`src/rtl/metronome_measure.sv`:
```
`timescale 1ns/1ps
// Programmable metronome: a tick every P cycles, grouped into subdivisions, beats and bars.
// Beat and bar lengths are latched at the start of each bar.
module metronome_measure #(
    parameter int CNT_W  = 34,
    parameter int BEAT_W = 4,
    parameter int SUB_W  = 3
) (
    input  logic              i_clk,
    input  logic              i_reset,
    input  logic              i_enable,
    input  logic [CNT_W-1:0]  i_period,
    input  logic              i_period_valid,
    input  logic [BEAT_W-1:0] i_beats_per_bar,
    input  logic [SUB_W-1:0]  i_subdiv,
    output logic              o_tick,
    output logic              o_beat,
    output logic              o_accent,
    output logic [BEAT_W-1:0] o_beat_idx,
    output logic [SUB_W-1:0]  o_sub_idx,
    output logic              o_running
);

    typedef enum logic {
        IDLE = 1'b0,
        RUN  = 1'b1
    } state_t;

    localparam logic [CNT_W-1:0] PERIOD_MIN = CNT_W'(2);

    state_t            state_q, state_d;
    logic [CNT_W-1:0]  cnt_q, cnt_d;
    logic [CNT_W-1:0]  period_q, period_d;
    logic [SUB_W-1:0]  sub_len_q, sub_len_d;
    logic [BEAT_W-1:0] beat_len_q, beat_len_d;
    logic [SUB_W-1:0]  sub_idx_q, sub_idx_d;
    logic [BEAT_W-1:0] beat_idx_q, beat_idx_d;
    logic              tick_q, tick_d;
    logic              beat_q, beat_d;
    logic              accent_q, accent_d;
    logic              running_q, running_d;

    logic [CNT_W-1:0]  period_eff;
    logic [CNT_W-1:0]  last_cnt;
    logic [SUB_W-1:0]  sub_len_in;
    logic [BEAT_W-1:0] beat_len_in;

    assign period_eff  = (period_q < PERIOD_MIN) ? PERIOD_MIN : period_q;
    assign last_cnt    = period_eff - CNT_W'(1);
    assign sub_len_in  = (i_subdiv == '0) ? SUB_W'(1) : i_subdiv;
    assign beat_len_in = (i_beats_per_bar == '0) ? BEAT_W'(1) : i_beats_per_bar;

    always_ff @(posedge i_clk) begin
        // NOTE: non-blocking assignments so every register samples pre-edge values.
        if (i_reset) begin
            state_q    <= IDLE;
            cnt_q      <= '0;
            period_q   <= PERIOD_MIN;
            sub_len_q  <= SUB_W'(1);
            beat_len_q <= BEAT_W'(1);
            sub_idx_q  <= '0;
            beat_idx_q <= '0;
            tick_q     <= 1'b0;
            beat_q     <= 1'b0;
            accent_q   <= 1'b0;
            running_q  <= 1'b0;
        end else begin
            state_q    <= state_d;
            cnt_q      <= cnt_d;
            period_q   <= period_d;
            sub_len_q  <= sub_len_d;
            beat_len_q <= beat_len_d;
            sub_idx_q  <= sub_idx_d;
            beat_idx_q <= beat_idx_d;
            tick_q     <= tick_d;
            beat_q     <= beat_d;
            accent_q   <= accent_d;
            running_q  <= running_d;
        end
    end

    always_comb begin
        // NOTE: every _d gets a default first so no latch can be inferred.
        state_d    = state_q;
        cnt_d      = cnt_q;
        period_d   = i_period_valid ? i_period : period_q;
        sub_len_d  = sub_len_q;
        beat_len_d = beat_len_q;
        sub_idx_d  = sub_idx_q;
        beat_idx_d = beat_idx_q;
        tick_d     = 1'b0;
        beat_d     = 1'b0;
        accent_d   = 1'b0;

        case (state_q)
            IDLE: begin
                if (i_enable) begin
                    state_d    = RUN;
                    cnt_d      = '0;
                    sub_idx_d  = '0;
                    beat_idx_d = '0;
                    tick_d     = 1'b1;
                    beat_d     = 1'b1;
                    accent_d   = 1'b1;
                    sub_len_d  = sub_len_in;
                    beat_len_d = beat_len_in;
                end
            end
            RUN: begin
                if (!i_enable) begin
                    state_d = IDLE;
                    cnt_d   = '0;
                end else if (i_period_valid) begin
                    // A reload restarts the tick interval and beats a coincident tick.
                    cnt_d = '0;
                end else if (cnt_q >= last_cnt) begin
                    cnt_d  = '0;
                    tick_d = 1'b1;
                    if (sub_idx_q >= sub_len_q - SUB_W'(1)) begin
                        sub_idx_d = '0;
                        beat_d    = 1'b1;
                        if (beat_idx_q >= beat_len_q - BEAT_W'(1)) begin
                            beat_idx_d = '0;
                            accent_d   = 1'b1;
                            sub_len_d  = sub_len_in;
                            beat_len_d = beat_len_in;
                        end else begin
                            beat_idx_d = beat_idx_q + BEAT_W'(1);
                        end
                    end else begin
                        sub_idx_d = sub_idx_q + SUB_W'(1);
                    end
                end else begin
                    cnt_d = cnt_q + CNT_W'(1);
                end
            end
            default: state_d = IDLE;
        endcase

        running_d = (state_d == RUN);
    end

    assign o_tick     = tick_q;
    assign o_beat     = beat_q;
    assign o_accent   = accent_q;
    assign o_beat_idx = beat_idx_q;
    assign o_sub_idx  = sub_idx_q;
    assign o_running  = running_q;

endmodule
```
`config.mk`:
```
export PLATFORM = ihp-sg13g2
export DESIGN_NAME = metronome_measure
export DESIGN_NICKNAME = d
export VERILOG_FILES = /design/src/rtl/metronome_measure.sv
export SDC_FILE = /design/constraint.sdc
export NUM_CORES = 1
export LEC_CHECK = 0
export BUFFER_PORTS_ARGS = -buffer_cell sg13g2_buf_2
export CAP_MARGIN = 30
export CORE_UTILIZATION = 55
export DETAILED_ROUTE_END_ITERATION = 7
export PLACE_DENSITY = 0.75
export SYNTH_ARGS = -nofsm -noshare
export SYNTH_HDL_FRONTEND = slang
export SYNTH_SLANG_ARGS = --single-unit
```
`constraint.sdc`:
```
create_clock -name i_clk -period 2.8 [get_ports i_clk]
set_input_delay 0.42 -clock i_clk [delete_from_list [all_inputs] [get_ports i_clk]]
set_output_delay 0.42 -clock i_clk [all_outputs]
set_load 0.02 [all_outputs]
```
==> run summary, run 1 <==
largest area contributor in the synthesized netlist = dfrbpq_1
Distinct cells, synth = 37
PD cells = 233 mW/mm^2
Worst Tran Pin Value = 0.285 ns
FF+latch count, synth = 86
crit path kind = flip-flop to flip-flop
GPL Wtd Cong = 0.504
hold path start = i_period[0]
status = finished with violations
Top Usage Layer GRT = Metal2
Metal3 track demand over resource = 14.7%
Root Buffer = buf_8
vias in the first global route = 6,114
CP Launch Point = period_q[2]
final hold vios = 0
max-fanout violation count = 1
Pleak = 511 nW
Compound-Gate Fraction of Synth Area = 14.9%
routed wl Metal4 = 816 um
CP bufs+invs = 7
H-tree lvl count = 4
hold depth = 3
WP data arrival = 2.85 ns
most frequent cells in the layout = nand2_1, dfrbpq_1, tiehi, buf_1, a21oi_1
Antenna Cells = 0
Max Cap Viol = 0
clock sink count = 86
clock share of power = 38.5%
Slew Limit Headroom = 88.6%
CTS tree = done
layout cell share with drive strength beyond 1 = 14.2%
Synth area leaders = dfrbpq_1, nand2_1, a21oi_1
Synth Warn # = 1
CP Launch Type = flip-flop
Die ar. = 0.0333 mm^2
Simple-Gate Fraction of Synth Area = 33.3%
fin crit share = 95.5%
flop-to-flop setup slack = 0.13 ns
overall global routing resource usage = 9.12%
vias per cell = 5.89
worst r2r dst = cnt_q[3]
DP HPWL = 17.5 mm
Max Buffers Root-to-Sink = 2
drt wl/cell = 21.2 um
Post-Route WL = 22.5 mm
Synth top area share = 35.2%
hold_buf cts = 0
Clock transition at path regs = 0.03 ns
sw frac = 18.1%
Mapped Area = 0.0120 mm^2
Setup Viol. Count Final = 0
Comb power frac = 9.3%
Residual DRC = 0
Die X = 183 um
CP peak stage delay = 0.26 ns
Die Y = 183 um
Syn Area/Cell = 13.6 um^2
Metal3 WL post-DR = 9.78 mm
sequential share of the synthesized area = 35.2%
largest family of logic cells by synthesized area = simple AND/OR/NAND/NOR gates
Antenna Nets Post-Route = 0
Crit Path Max Fanout = 8
Clk Latency, worst-skew pair = 0.30 ns
FMAX = 0.374 GHz
cell repeated most along the worst path = nand4_1
Starting Density = 56.7%
reg2reg path depth = 19
Syn Inst Count = 877
Int Power = 2.69 mW
I/O Buffers = 55
leading cell type in the layout, fill and taps excluded = nand2_1
Std-Cell Rows = 38
violated checks = fanout limit
fin cells = 1,063
initial antenna violation count = 0
fin. max-slew vios = 0
slowest CP cell = or4_1
largest net degree at the start of global routing = 17
vias = 6,266
Ports = 56
XOR/XNOR Fraction of Synth Area = 5.58%
reg2reg start = period_q[2]
Core ar. = 0.0211 mm^2
crit path capture type = flip-flop
first-pass GRT wire length = 36.1 mm
TAP cells = 0
Metal2 Track Usage GR = 22.6%
Final nets = 1,100
WP data required = 2.98 ns
mux share of post-synthesis cell area = 0.910%
Post-Place Cells = 1,017
Metal4 Use GR = 0%
Power Total = 3.29 mW
Worst VDD drop = 7230 uV
DR pass1 iterations = 5
Hold EP = period_q[0]
Reg power frac = 52.2%
global route overflow = 0
Setup Skew = 0.0146 ns
sw power = 594 uW
crit path cell chain = nor4_2 -> buf_2 -> nand2_1 -> buf_4 -> buf_1 -> or4_1 -> or4_1 -> nand4_1 -> buf_1 -> nand3b_1 -> nand4_1 -> nand4_1 -> a221oi_1 -> buf_2 -> nand4_1 -> a21o_1 -> buf_4 -> buf_2 -> nor2_2
CP top delay family = simple AND/OR/NAND/NOR gates
CTS Buf Count = 17
initial detailed-routing violation count = 385
Worst Hold Class = input port to flip-flop
min Tclk post-route = 2.67 ns
unrepaired setup endpoints after global routing = true
area grow syn2layout = 17.8%
routed length on Metal2 = 11.9 mm
==> worst register-to-register path: stages (launching register included) <==
cell and delay, ns:
dfrbpq_1 0.19, nor4_2 0.14, buf_2 0.14, nand2_1 0.06, buf_4 0.11, buf_1 0.13, or4_1 0.26, or4_1 0.17
nand4_1 0.08, buf_1 0.10, nand3b_1 0.11, nand4_1 0.08, nand4_1 0.12, a221oi_1 0.17, buf_2 0.12, nand4_1 0.12
a21o_1 0.17, buf_4 0.13, buf_2 0.11, nor2_2 0.06
==> registers in the layout, indices dropped and copies added, names as in the netlist <==
name / cells
o_accent: 1
o_tick: 1
o_beat_idx: 4
o_running: 1
o_beat: 1
o_sub_idx: 3
beat_len_q: 4
sub_len_q: 3
period_q: 34
cnt_q: 34
==> worst max-delay path by stage <==
stage                          to  slack, ns  cells after the start
global route            cnt_q[31]      -0.07                     19
global placement    beat_len_q[2]       0.11                     19
floorplan               cnt_q[32]       0.24                     17
CTS                     cnt_q[33]       0.02                     16
finish                   cnt_q[3]       0.13                     19
detailed placement  beat_len_q[3]       0.03                     17
==> metrics by stage <==
stage               instance area (um^2)  utilization (%)  setup TNS [ns]  hold slack, ns  worst slack [ns]
finish                             14100             66.8               0           0.291             0.125
global route                       14100             66.8           -1.21           0.234           -0.0713
CTS                                13700             65.0               0           0.263            0.0154
detailed placement                 12900             61.2               0           0.305            0.0348
global placement                   12900             61.2               0           0.306             0.112
floorplan                          12600                -               0           0.292             0.236
==> cell families (layout without fill, tap and decap cells) <==
| logic type | Yosys count | after routing |
|---|---|---|
| AO/OA/AOI/OAI | 179 | 179 |
| XOR/XNOR | 46 | 46 |
| buffers and inverters | 137 | 238 |
| flip-flops | 86 | 86 |
| multiplexers | 6 | 6 |
| other | 1 | 86 |
| AND/OR/NAND/NOR | 422 | 422 |
==> final cells by class <==
type,count,area (um^2)
multi-input combinational,653,6620
tie,86,624
clock inverter,10,54.4
inverter,42,230
fill,1087,7010
sequential,86,4210
clock buffer,17,749
timing repair buffer,169,1600
==> power by group through the flow <==
stage / logic (mW) / clock network (mW) / registers, mW
4_1_cts: 0.281 / 1.29 / 1.72
6_report: 0.305 / 1.26 / 1.72
5_1_grt: 0.338 / 1.34 / 1.72
2_1_floorplan: 0.211 / 0 / 1.72
3_5_place_dp: 0.279 / 0 / 1.73
3_3_place_gp: 0.277 / 0 / 1.73
==> Yosys cell counts, drive strengths merged <==
cell type	number
nor2b	21
and4	6
and2	21
nand2b	32
a221oi	18
nand3b	11
buf	95
mux2	6
nand2	121
nand3	32
nand4	21
xnor2	34
inv	42
a21o	7
o21ai	59
a21oi	79
nor3	26
a22oi	16
xor2	12
tiehi	1
and3	13
or4	15
or2	14
or3	7
dfrbpq	86
nor2	64
nor4	18
==> per-layer routing <==
layer / up-vias / share of wire (%)
Metal5: - / 0.19
Metal4: 4 / 3.6
Metal3: 148 / 43
Metal2: 2786 / 53
Metal1: 3328 / -
==> timing repair <==
item	4_1_cts	5_1_grt
setup buffers	0	19
resized for setup	1	27
setup endpoints to repair	3	51
pin swaps	0	32
No activity file was read; power rests on OpenSTA's default activity.
==> run 2: changes to the inputs <==
--- a/config.mk
+++ b/config.mk
@@ -9,7 +9,7 @@
 export CAP_MARGIN = 30
 export CORE_UTILIZATION = 55
 export DETAILED_ROUTE_END_ITERATION = 7
-export PLACE_DENSITY = 0.75
+export PLACE_DENSITY = 0.81
 export SYNTH_ARGS = -nofsm -noshare
 export SYNTH_HDL_FRONTEND = slang
 export SYNTH_SLANG_ARGS = --single-unit
==> run 2 against run 1 <==
Net effect:
- the run still ends with fanout limit unresolved
- combinational power down 2%
- first-iteration DRC count up 9.4%
- clock skew down 0.0069 ns
- critical path depth down 1
- design area down 0.40%
- setup slack worse by 0.036 ns
- register-to-register slack worse by 0.04 ns
- via count up 1.8%
- die area unchanged
- critical path type unchanged
- largest cell class unchanged
- largest power group unchanged
==> run summary, run 2 (same netlist as run 1, synthesis figures left out) <==
Starting Density = 56.7% (unchanged)
fin crit share = 96.8% (was 95.5%)
Ports = 56 (unchanged)
clock share of power = 38.7% (was 38.5%)
Die Y = 183 um (unchanged)
Metal2 Track Usage GR = 24.4% (was 22.6%)
initial antenna violation count = 0 (unchanged)
Metal4 Use GR = 0.296% (was 0%)
largest net degree at the start of global routing = 17 (unchanged)
Top Usage Layer GRT = Metal2 (unchanged)
fin. max-slew vios = 0 (unchanged)
unrepaired setup endpoints after global routing = true (unchanged)
vias = 6,377 (was 6,266)
crit path capture type = flip-flop (unchanged)
DR pass1 iterations = 5 (unchanged)
fin area = 0.0140 mm^2 (was 0.0141 mm^2)
overall global routing resource usage = 9.30% (was 9.12%)
final hold vios = 0 (unchanged)
GPL Wtd Cong = 0.508 (was 0.504)
Core ar. = 0.0211 mm^2 (unchanged)
Final TNS setup = 0 ns (unchanged)
Final nets = 1,111 (was 1,100)
Metal3 WL post-DR = 9.44 mm (was 9.78 mm)
drt wl/cell = 21.6 um (was 21.2 um)
routed wl Metal4 = 1.15 mm (was 816 um)
Max Cap Viol = 0 (unchanged)
clock sink count = 86 (unchanged)
CTS Buf Count = 17 (unchanged)
fin util = 66.5% (was 66.8%)
final worst-path setup slack = 0.0888 ns (was 0.125 ns)
Power Total = 3.28 mW (was 3.29 mW)
Slew Limit Headroom = 88.2% (was 88.6%)
Antenna Cells = 0 (unchanged)
Comb power frac = 9.1% (was 9.3%)
Int Power = 2.68 mW (was 2.69 mW)
first-pass GRT wire length = 36.9 mm (was 36.1 mm)
hold_buf cts = 0 (unchanged)
CP Launch Type = flip-flop (unchanged)
routed length on Metal2 = 12.6 mm (was 11.9 mm)
CTS tree = done (unchanged)
WP data arrival = 2.87 ns (was 2.85 ns)
Placed Instance Area = 0.0129 mm^2 (about the same)
Post-Route WL = 23.2 mm (was 22.5 mm)
vias per cell = 5.94 (was 5.89)
I/O Buffers = 55 (unchanged)
violated checks = fanout limit (unchanged)
Clock transition at path regs = 0.03 ns (about the same)
layout cell share with drive strength beyond 1 = 13.8% (was 14.2%)
most frequent cells in the layout = nand2_1, buf_1, tiehi (was nand2_1, dfrbpq_1, tiehi, buf_1, a21oi_1)
area grow syn2layout = 17.3% (was 17.8%)
leading cell type in the layout, fill and taps excluded = nand2_1 (unchanged)
max-fanout violation count = 1 (unchanged)
WP data required = 2.96 ns (was 2.98 ns)
Reg power frac = 52.2% (about the same)
Max Buffers Root-to-Sink = 2 (unchanged)
vias in the first global route = 6,170 (was 6,114)
Crit Path Max Fanout = 8 (unchanged)
Die ar. = 0.0333 mm^2 (unchanged)
Worst Tran Pin Value = 0.296 ns (was 0.285 ns)
status = finished with violations (unchanged)
top flop regs = cnt_q (34), period_q (34) (unchanged)
Std-Cell Rows = 38 (unchanged)
Antenna Nets Post-Route = 0 (unchanged)
global route overflow = 0 (unchanged)
Setup Viol. Count Final = 0 (unchanged)
Root Buffer = buf_8 (unchanged)
Worst VDD drop = 5370 uV (was 7230 uV)
min Tclk post-route = 2.71 ns (was 2.67 ns)
Residual DRC = 0 (unchanged)
Clk Latency, worst-skew pair = 0.30 ns (about the same)
crit path kind = flip-flop to flip-flop (unchanged)
TAP cells = 0 (unchanged)
Metal3 track demand over resource = 13.7% (was 14.7%)
sw power = 599 uW (was 594 uW)
PD cells = 234 mW/mm^2 (was 233 mW/mm^2)
Setup Skew = 0.00776 ns (was 0.0146 ns)
Pleak = 510 nW (was 511 nW)
FMAX = 0.369 GHz (was 0.374 GHz)
sw frac = 18.2% (was 18.1%)
H-tree lvl count = 4 (unchanged)
Worst Hold Class = input port to flip-flop (unchanged)
initial detailed-routing violation count = 421 (was 385)
Die X = 183 um (unchanged)
DP HPWL = 17.6 mm (was 17.5 mm)
Place WS = -0.0207 ns (was 0.0348 ns)
run 2: cell count changes in the layout (fill, tap and decap cells not counted), sizes merged:
cell,delta
buf,+11
run 2: power by group through the flow:
stage          Sequential, mW  Combinational (mW)  Clock (mW)
4_1_cts                  1.71               0.277        1.29
3_3_place_gp             1.73               0.269           0
2_1_floorplan            1.72               0.211           0
5_1_grt                  1.72               0.330        1.34
6_report                 1.72               0.299        1.27
3_5_place_dp             1.73               0.274           0
run 2: metal layers:
layer | vias to the layer above | share of wire, %
Metal5 | - | 0.095
Metal4 | 2 | 5.0
Metal3 | 210 | 41
Metal2 | 2818 | 54
Metal1 | 3347 | -
run 2: final cells by class:
type / count / area (um^2)
Fill cell: 1091 / 7060
Multi-Input combinational cell: 653 / 6620
Sequential cell: 86 / 4210
Timing Repair Buffer: 180 / 1540
Clock buffer: 17 / 749
Tie cell: 86 / 624
Inverter: 42 / 230
Clock inverter: 10 / 54.4
run 2: worst max-delay path, cell delays in order, from the launching register on:
cell and delay [ns]:
dfrbpq_1 0.19, buf_2 0.12, nor3_1 0.14, nand4_1 0.14
buf_2 0.12, buf_1 0.07, buf_1 0.07, or4_1 0.21
a221oi_1 0.18, and4_1 0.18, a221oi_1 0.09, o21ai_1 0.16
a21o_1 0.17, a221oi_1 0.12, buf_2 0.14, o21ai_1 0.17
buf_2 0.16, nand2_1 0.07, a21oi_1 0.09
run 2: through the flow:
stage	hold slack, ns	cells
2_1_floorplan	0.292	962
5_1_grt	0.267	1074
4_1_cts	0.280	1050
3_3_place_gp	0.303	1020
6_report	0.296	1074
3_5_place_dp	0.315	1020
run 2: repair_timing:
item	4_1_cts	5_1_grt
endpoints found under the setup margin	8	50
setup buffers	3	25
gates resized for setup	2	31
gates cloned	0	0
pin swaps	4	23
run 2: worst paths after layout:
check | end | slack (ns) | startpoint | cells after the start
setup / recovery | beat_len_q[3] | 0.09 | period_q[1] | 18
setup reg to reg | beat_len_q[3] | 0.09 | period_q[1] | 18
hold / removal | period_q[31] | 0.30 | i_period[31] | 3
hold reg to reg | period_q[29] | 0.33 | period_q[29] | 2
==> run 3: changes to the inputs <==
--- a/config.mk
+++ b/config.mk
@@ -9,6 +9,7 @@
 export CAP_MARGIN = 30
 export CORE_UTILIZATION = 55
 export DETAILED_ROUTE_END_ITERATION = 7
+export GPL_TIMING_DRIVEN = 0
 export PLACE_DENSITY = 0.81
 export SYNTH_ARGS = -nofsm -noshare
 export SYNTH_HDL_FRONTEND = slang
==> run 3 against run 2 <==
Net effect:
- the run ends with fanout limit, setup timing unresolved
- sequential power about the same
- clock skew grew 0.0040 ns
- critical path depth up 4
- critical endpoint is now cnt_q[7]
- largest power group unchanged
- highest routed layer unchanged
==> run summary, run 3 (same netlist as run 1, synthesis figures left out) <==
CP Capture Point = cnt_q[7] (was beat_len_q[3])
Worst Tran Pin Value = 0.386 ns (was 0.296 ns)
Max Buffers Root-to-Sink = 2 (unchanged)
Metal3 WL post-DR = 10.6 mm (was 9.44 mm)
Residual DRC = 0 (unchanged)
vias = 6,817 (was 6,377)
Metal3 track demand over resource = 15.6% (was 13.7%)
Setup Viol. Count Final = 48 (was 0)
crit path capture type = flip-flop (unchanged)
CP peak stage delay = 0.25 ns (was 0.21 ns)
largest net degree at the start of global routing = 17 (unchanged)
Core ar. = 0.0211 mm^2 (unchanged)
clock share of power = 38.1% (was 38.7%)
Post-Route WL = 25.6 mm (was 23.2 mm)
TAP cells = 0 (unchanged)
Slew Limit Headroom = 84.6% (was 88.2%)
Final nets = 1,170 (was 1,111)
Top Usage Layer GRT = Metal2 (unchanged)
hold_buf cts = 0 (unchanged)
H-tree lvl count = 4 (unchanged)
Worst Hold Class = input port to flip-flop (unchanged)
Antenna Cells = 0 (unchanged)
WP depth = 22 (was 18)
min Tclk post-route = 2.96 ns (was 2.71 ns)
Die ar. = 0.0333 mm^2 (unchanged)
cell repeated most along the worst path = nand4_1 (was buf_2)
worst r2r dst = cnt_q[7] (was beat_len_q[3])
area grow syn2layout = 27.6% (was 17.3%)
Ports = 56 (unchanged)
Std-Cell Rows = 38 (unchanged)
I/O Buffers = 53 (was 55)
Die Y = 183 um (unchanged)
global route overflow = 0 (unchanged)
CTS tree = done (unchanged)
Antenna Nets Post-Route = 0 (unchanged)
fin crit share = 106% (was 96.8%)
overall global routing resource usage = 10.4% (was 9.30%)
hold path start = i_period[28] (was i_period[31])
Root Buffer = buf_8 (unchanged)
fillers = 1,015 (was 1,091)
first-pass GRT wire length = 40.7 mm (was 36.9 mm)
DP HPWL = 18.4 mm (was 17.6 mm)
final hold vios = 0 (unchanged)
Die X = 183 um (unchanged)
leading cell type in the layout, fill and taps excluded = buf_1 (was nand2_1)
CTS Buf Count = 17 (unchanged)
sw frac = 18.8% (was 18.2%)
most frequent cells in the layout = buf_1, nand2_1, tiehi (was nand2_1, buf_1, tiehi)
Clk Latency, worst-skew pair = 0.30 ns (about the same)
flop-to-flop setup slack = -0.16 ns (was 0.09 ns)
Worst VDD drop = 7820 uV (was 5370 uV)
DR pass1 iterations = 5 (unchanged)
Starting Density = 56.7% (unchanged)
unrepaired setup endpoints after global routing = true (unchanged)
CP top delay family = buffers and inverters (was compound AO/OA/AOI/OAI gates)
GPL Wtd Cong = 0.506 (was 0.508)
Comb power frac = 10.9% (was 9.1%)
routed length on Metal2 = 13.2 mm (was 12.6 mm)
clock sink count = 86 (unchanged)
layout cell share with drive strength beyond 1 = 17.4% (was 13.8%)
fin cells = 1,133 (was 1,074)
Final TNS setup = -5.66 ns (was 0 ns)
reg2reg start = period_q[29] (was period_q[1])
Setup Skew = 0.0117 ns (was 0.00776 ns)
drt wl/cell = 22.6 um (was 21.6 um)
routed wl Metal4 = 1.76 mm (was 1.15 mm)
CP bufs+invs = 10 (was 6)
max-fanout violation count = 1 (unchanged)
Post-Place Cells = 1,054 (was 1,020)
fin. max-slew vios = 0 (unchanged)
Max Cap Viol = 0 (unchanged)
Pleak = 461 nW (was 510 nW)
FMAX = 0.337 GHz (was 0.369 GHz)
initial antenna violation count = 0 (unchanged)
crit path kind = flip-flop to flip-flop (unchanged)
initial detailed-routing violation count = 599 (was 421)
WP data arrival = 3.14 ns (was 2.87 ns)
vias per cell = 6.02 (was 5.94)
Metal4 Use GR = 0.404% (was 0.296%)
violated checks = fanout limit, setup timing (was fanout limit)
Metal2 Track Usage GR = 26.8% (was 24.4%)
status = finished with violations (unchanged)
crit path cell chain = buf_8 -> nor4_2 -> buf_2 -> nand4_1 -> buf_2 -> nor3_2 -> buf_8 -> buf_16 -> buf_16 -> o21ai_1 -> a221oi_1 -> nand4_1 -> nand4_1 -> nand4_1 -> a221oi_1 -> buf_4 -> nand4_1 -> a21o_1 -> buf_8 -> buf_16 -> buf_16 -> nor2_2 (was buf_2 -> nor3_1 -> nand4_1 -> buf_2 -> buf_1 -> buf_1 -> or4_1 -> a221oi_1 -> and4_1 -> a221oi_1 -> o21ai_1 -> a21o_1 -> a221oi_1 -> buf_2 -> o21ai_1 -> buf_2 -> nand2_1 -> a21oi_1)
Int Power = 2.74 mW (was 2.68 mW)
WP data required = 2.97 ns (was 2.96 ns)
vias in the first global route = 6,509 (was 6,170)
reg2reg path depth = 22 (was 18)
slowest CP cell = a221oi_1 (was or4_1)
top flop regs = cnt_q (34), period_q (34) (unchanged)
final worst-path setup slack = -0.164 ns (was 0.0888 ns)
Clock transition at path regs = 0.03 ns (about the same)
Crit Path Max Fanout = 8 (unchanged)
CP Launch Type = flip-flop (unchanged)
CP Launch Point = period_q[29] (was period_q[1])
PD cells = 221 mW/mm^2 (was 234 mW/mm^2)
Reg power frac = 51.1% (was 52.2%)
sw power = 633 uW (was 599 uW)
## run 3: cell count changes in the layout (fill, tap and decap cells not counted), sizes merged
cell,change
buf,+59
## run 3: worst min path at each step
stage	end	slack, ns	depth (start not counted)
after global placement	sub_len_q[1]	0.31	2
after CTS	period_q[0]	0.28	3
after global routing	period_q[28]	0.26	3
after floorplan	beat_len_q[3]	0.29	2
after detailed placement	beat_len_q[3]	0.31	2
final	period_q[28]	0.29	3
## run 3: area by class of cell
cell class | instances | area, um^2 | share of cell area, %
multi-input cells | 653 | 6670 | 43.7
flip-flops and latches | 86 | 4230 | 27.7
repair buffers | 159 | 1800 | 11.8
plain buffers | 80 | 913 | 5.98
clock buffers | 17 | 749 | 4.91
tie cells | 86 | 624 | 4.09
inverters | 42 | 230 | 1.51
clock inverters | 10 | 54.4 | 0.356
## run 3: metal layers
layer   vias up  share of wire (%)
Metal5        -               0.11
Metal4       10                6.9
Metal3      330                 41
Metal2     3002                 52
Metal1     3475                  -
## run 3: repair_timing
item                       CTS  global route
gates resized for setup     77            25
setup endpoints to repair   51            51
pin swaps                   58            27
setup buffers               50            24
## run 3: power groups by stage
stage	Clock, mW	Sequential [mW]	Combinational, mW
2_1_floorplan	0	1.72	0.211
5_1_grt	1.36	1.72	0.404
6_report	1.28	1.72	0.366
3_5_place_dp	0	1.73	0.298
3_3_place_gp	0	1.72	0.281
4_1_cts	1.30	1.72	0.343
## run 3: tightest hold or removal path, cell delays in order
cell	delay [ns]
buf_2	0.06
nand2_1	0.03
a21oi_1	0.05
## run 3: per-stage QoR
step / setup WS [ns] / utilization, % / cell area [um^2] / hold WS, ns / total power [mW]
2_1_floorplan: 0.236 / - / 12600 / 0.292 / 1.93
3_3_place_gp: -0.282 / 61.9 / 13100 / 0.309 / 2.01
3_5_place_dp: -0.984 / 63.3 / 13300 / 0.314 / 2.02
4_1_cts: -0.149 / 71.1 / 15000 / 0.276 / 3.36
5_1_grt: -0.406 / 72.4 / 15300 / 0.264 / 3.48
6_report: -0.164 / 72.4 / 15300 / 0.293 / 3.37
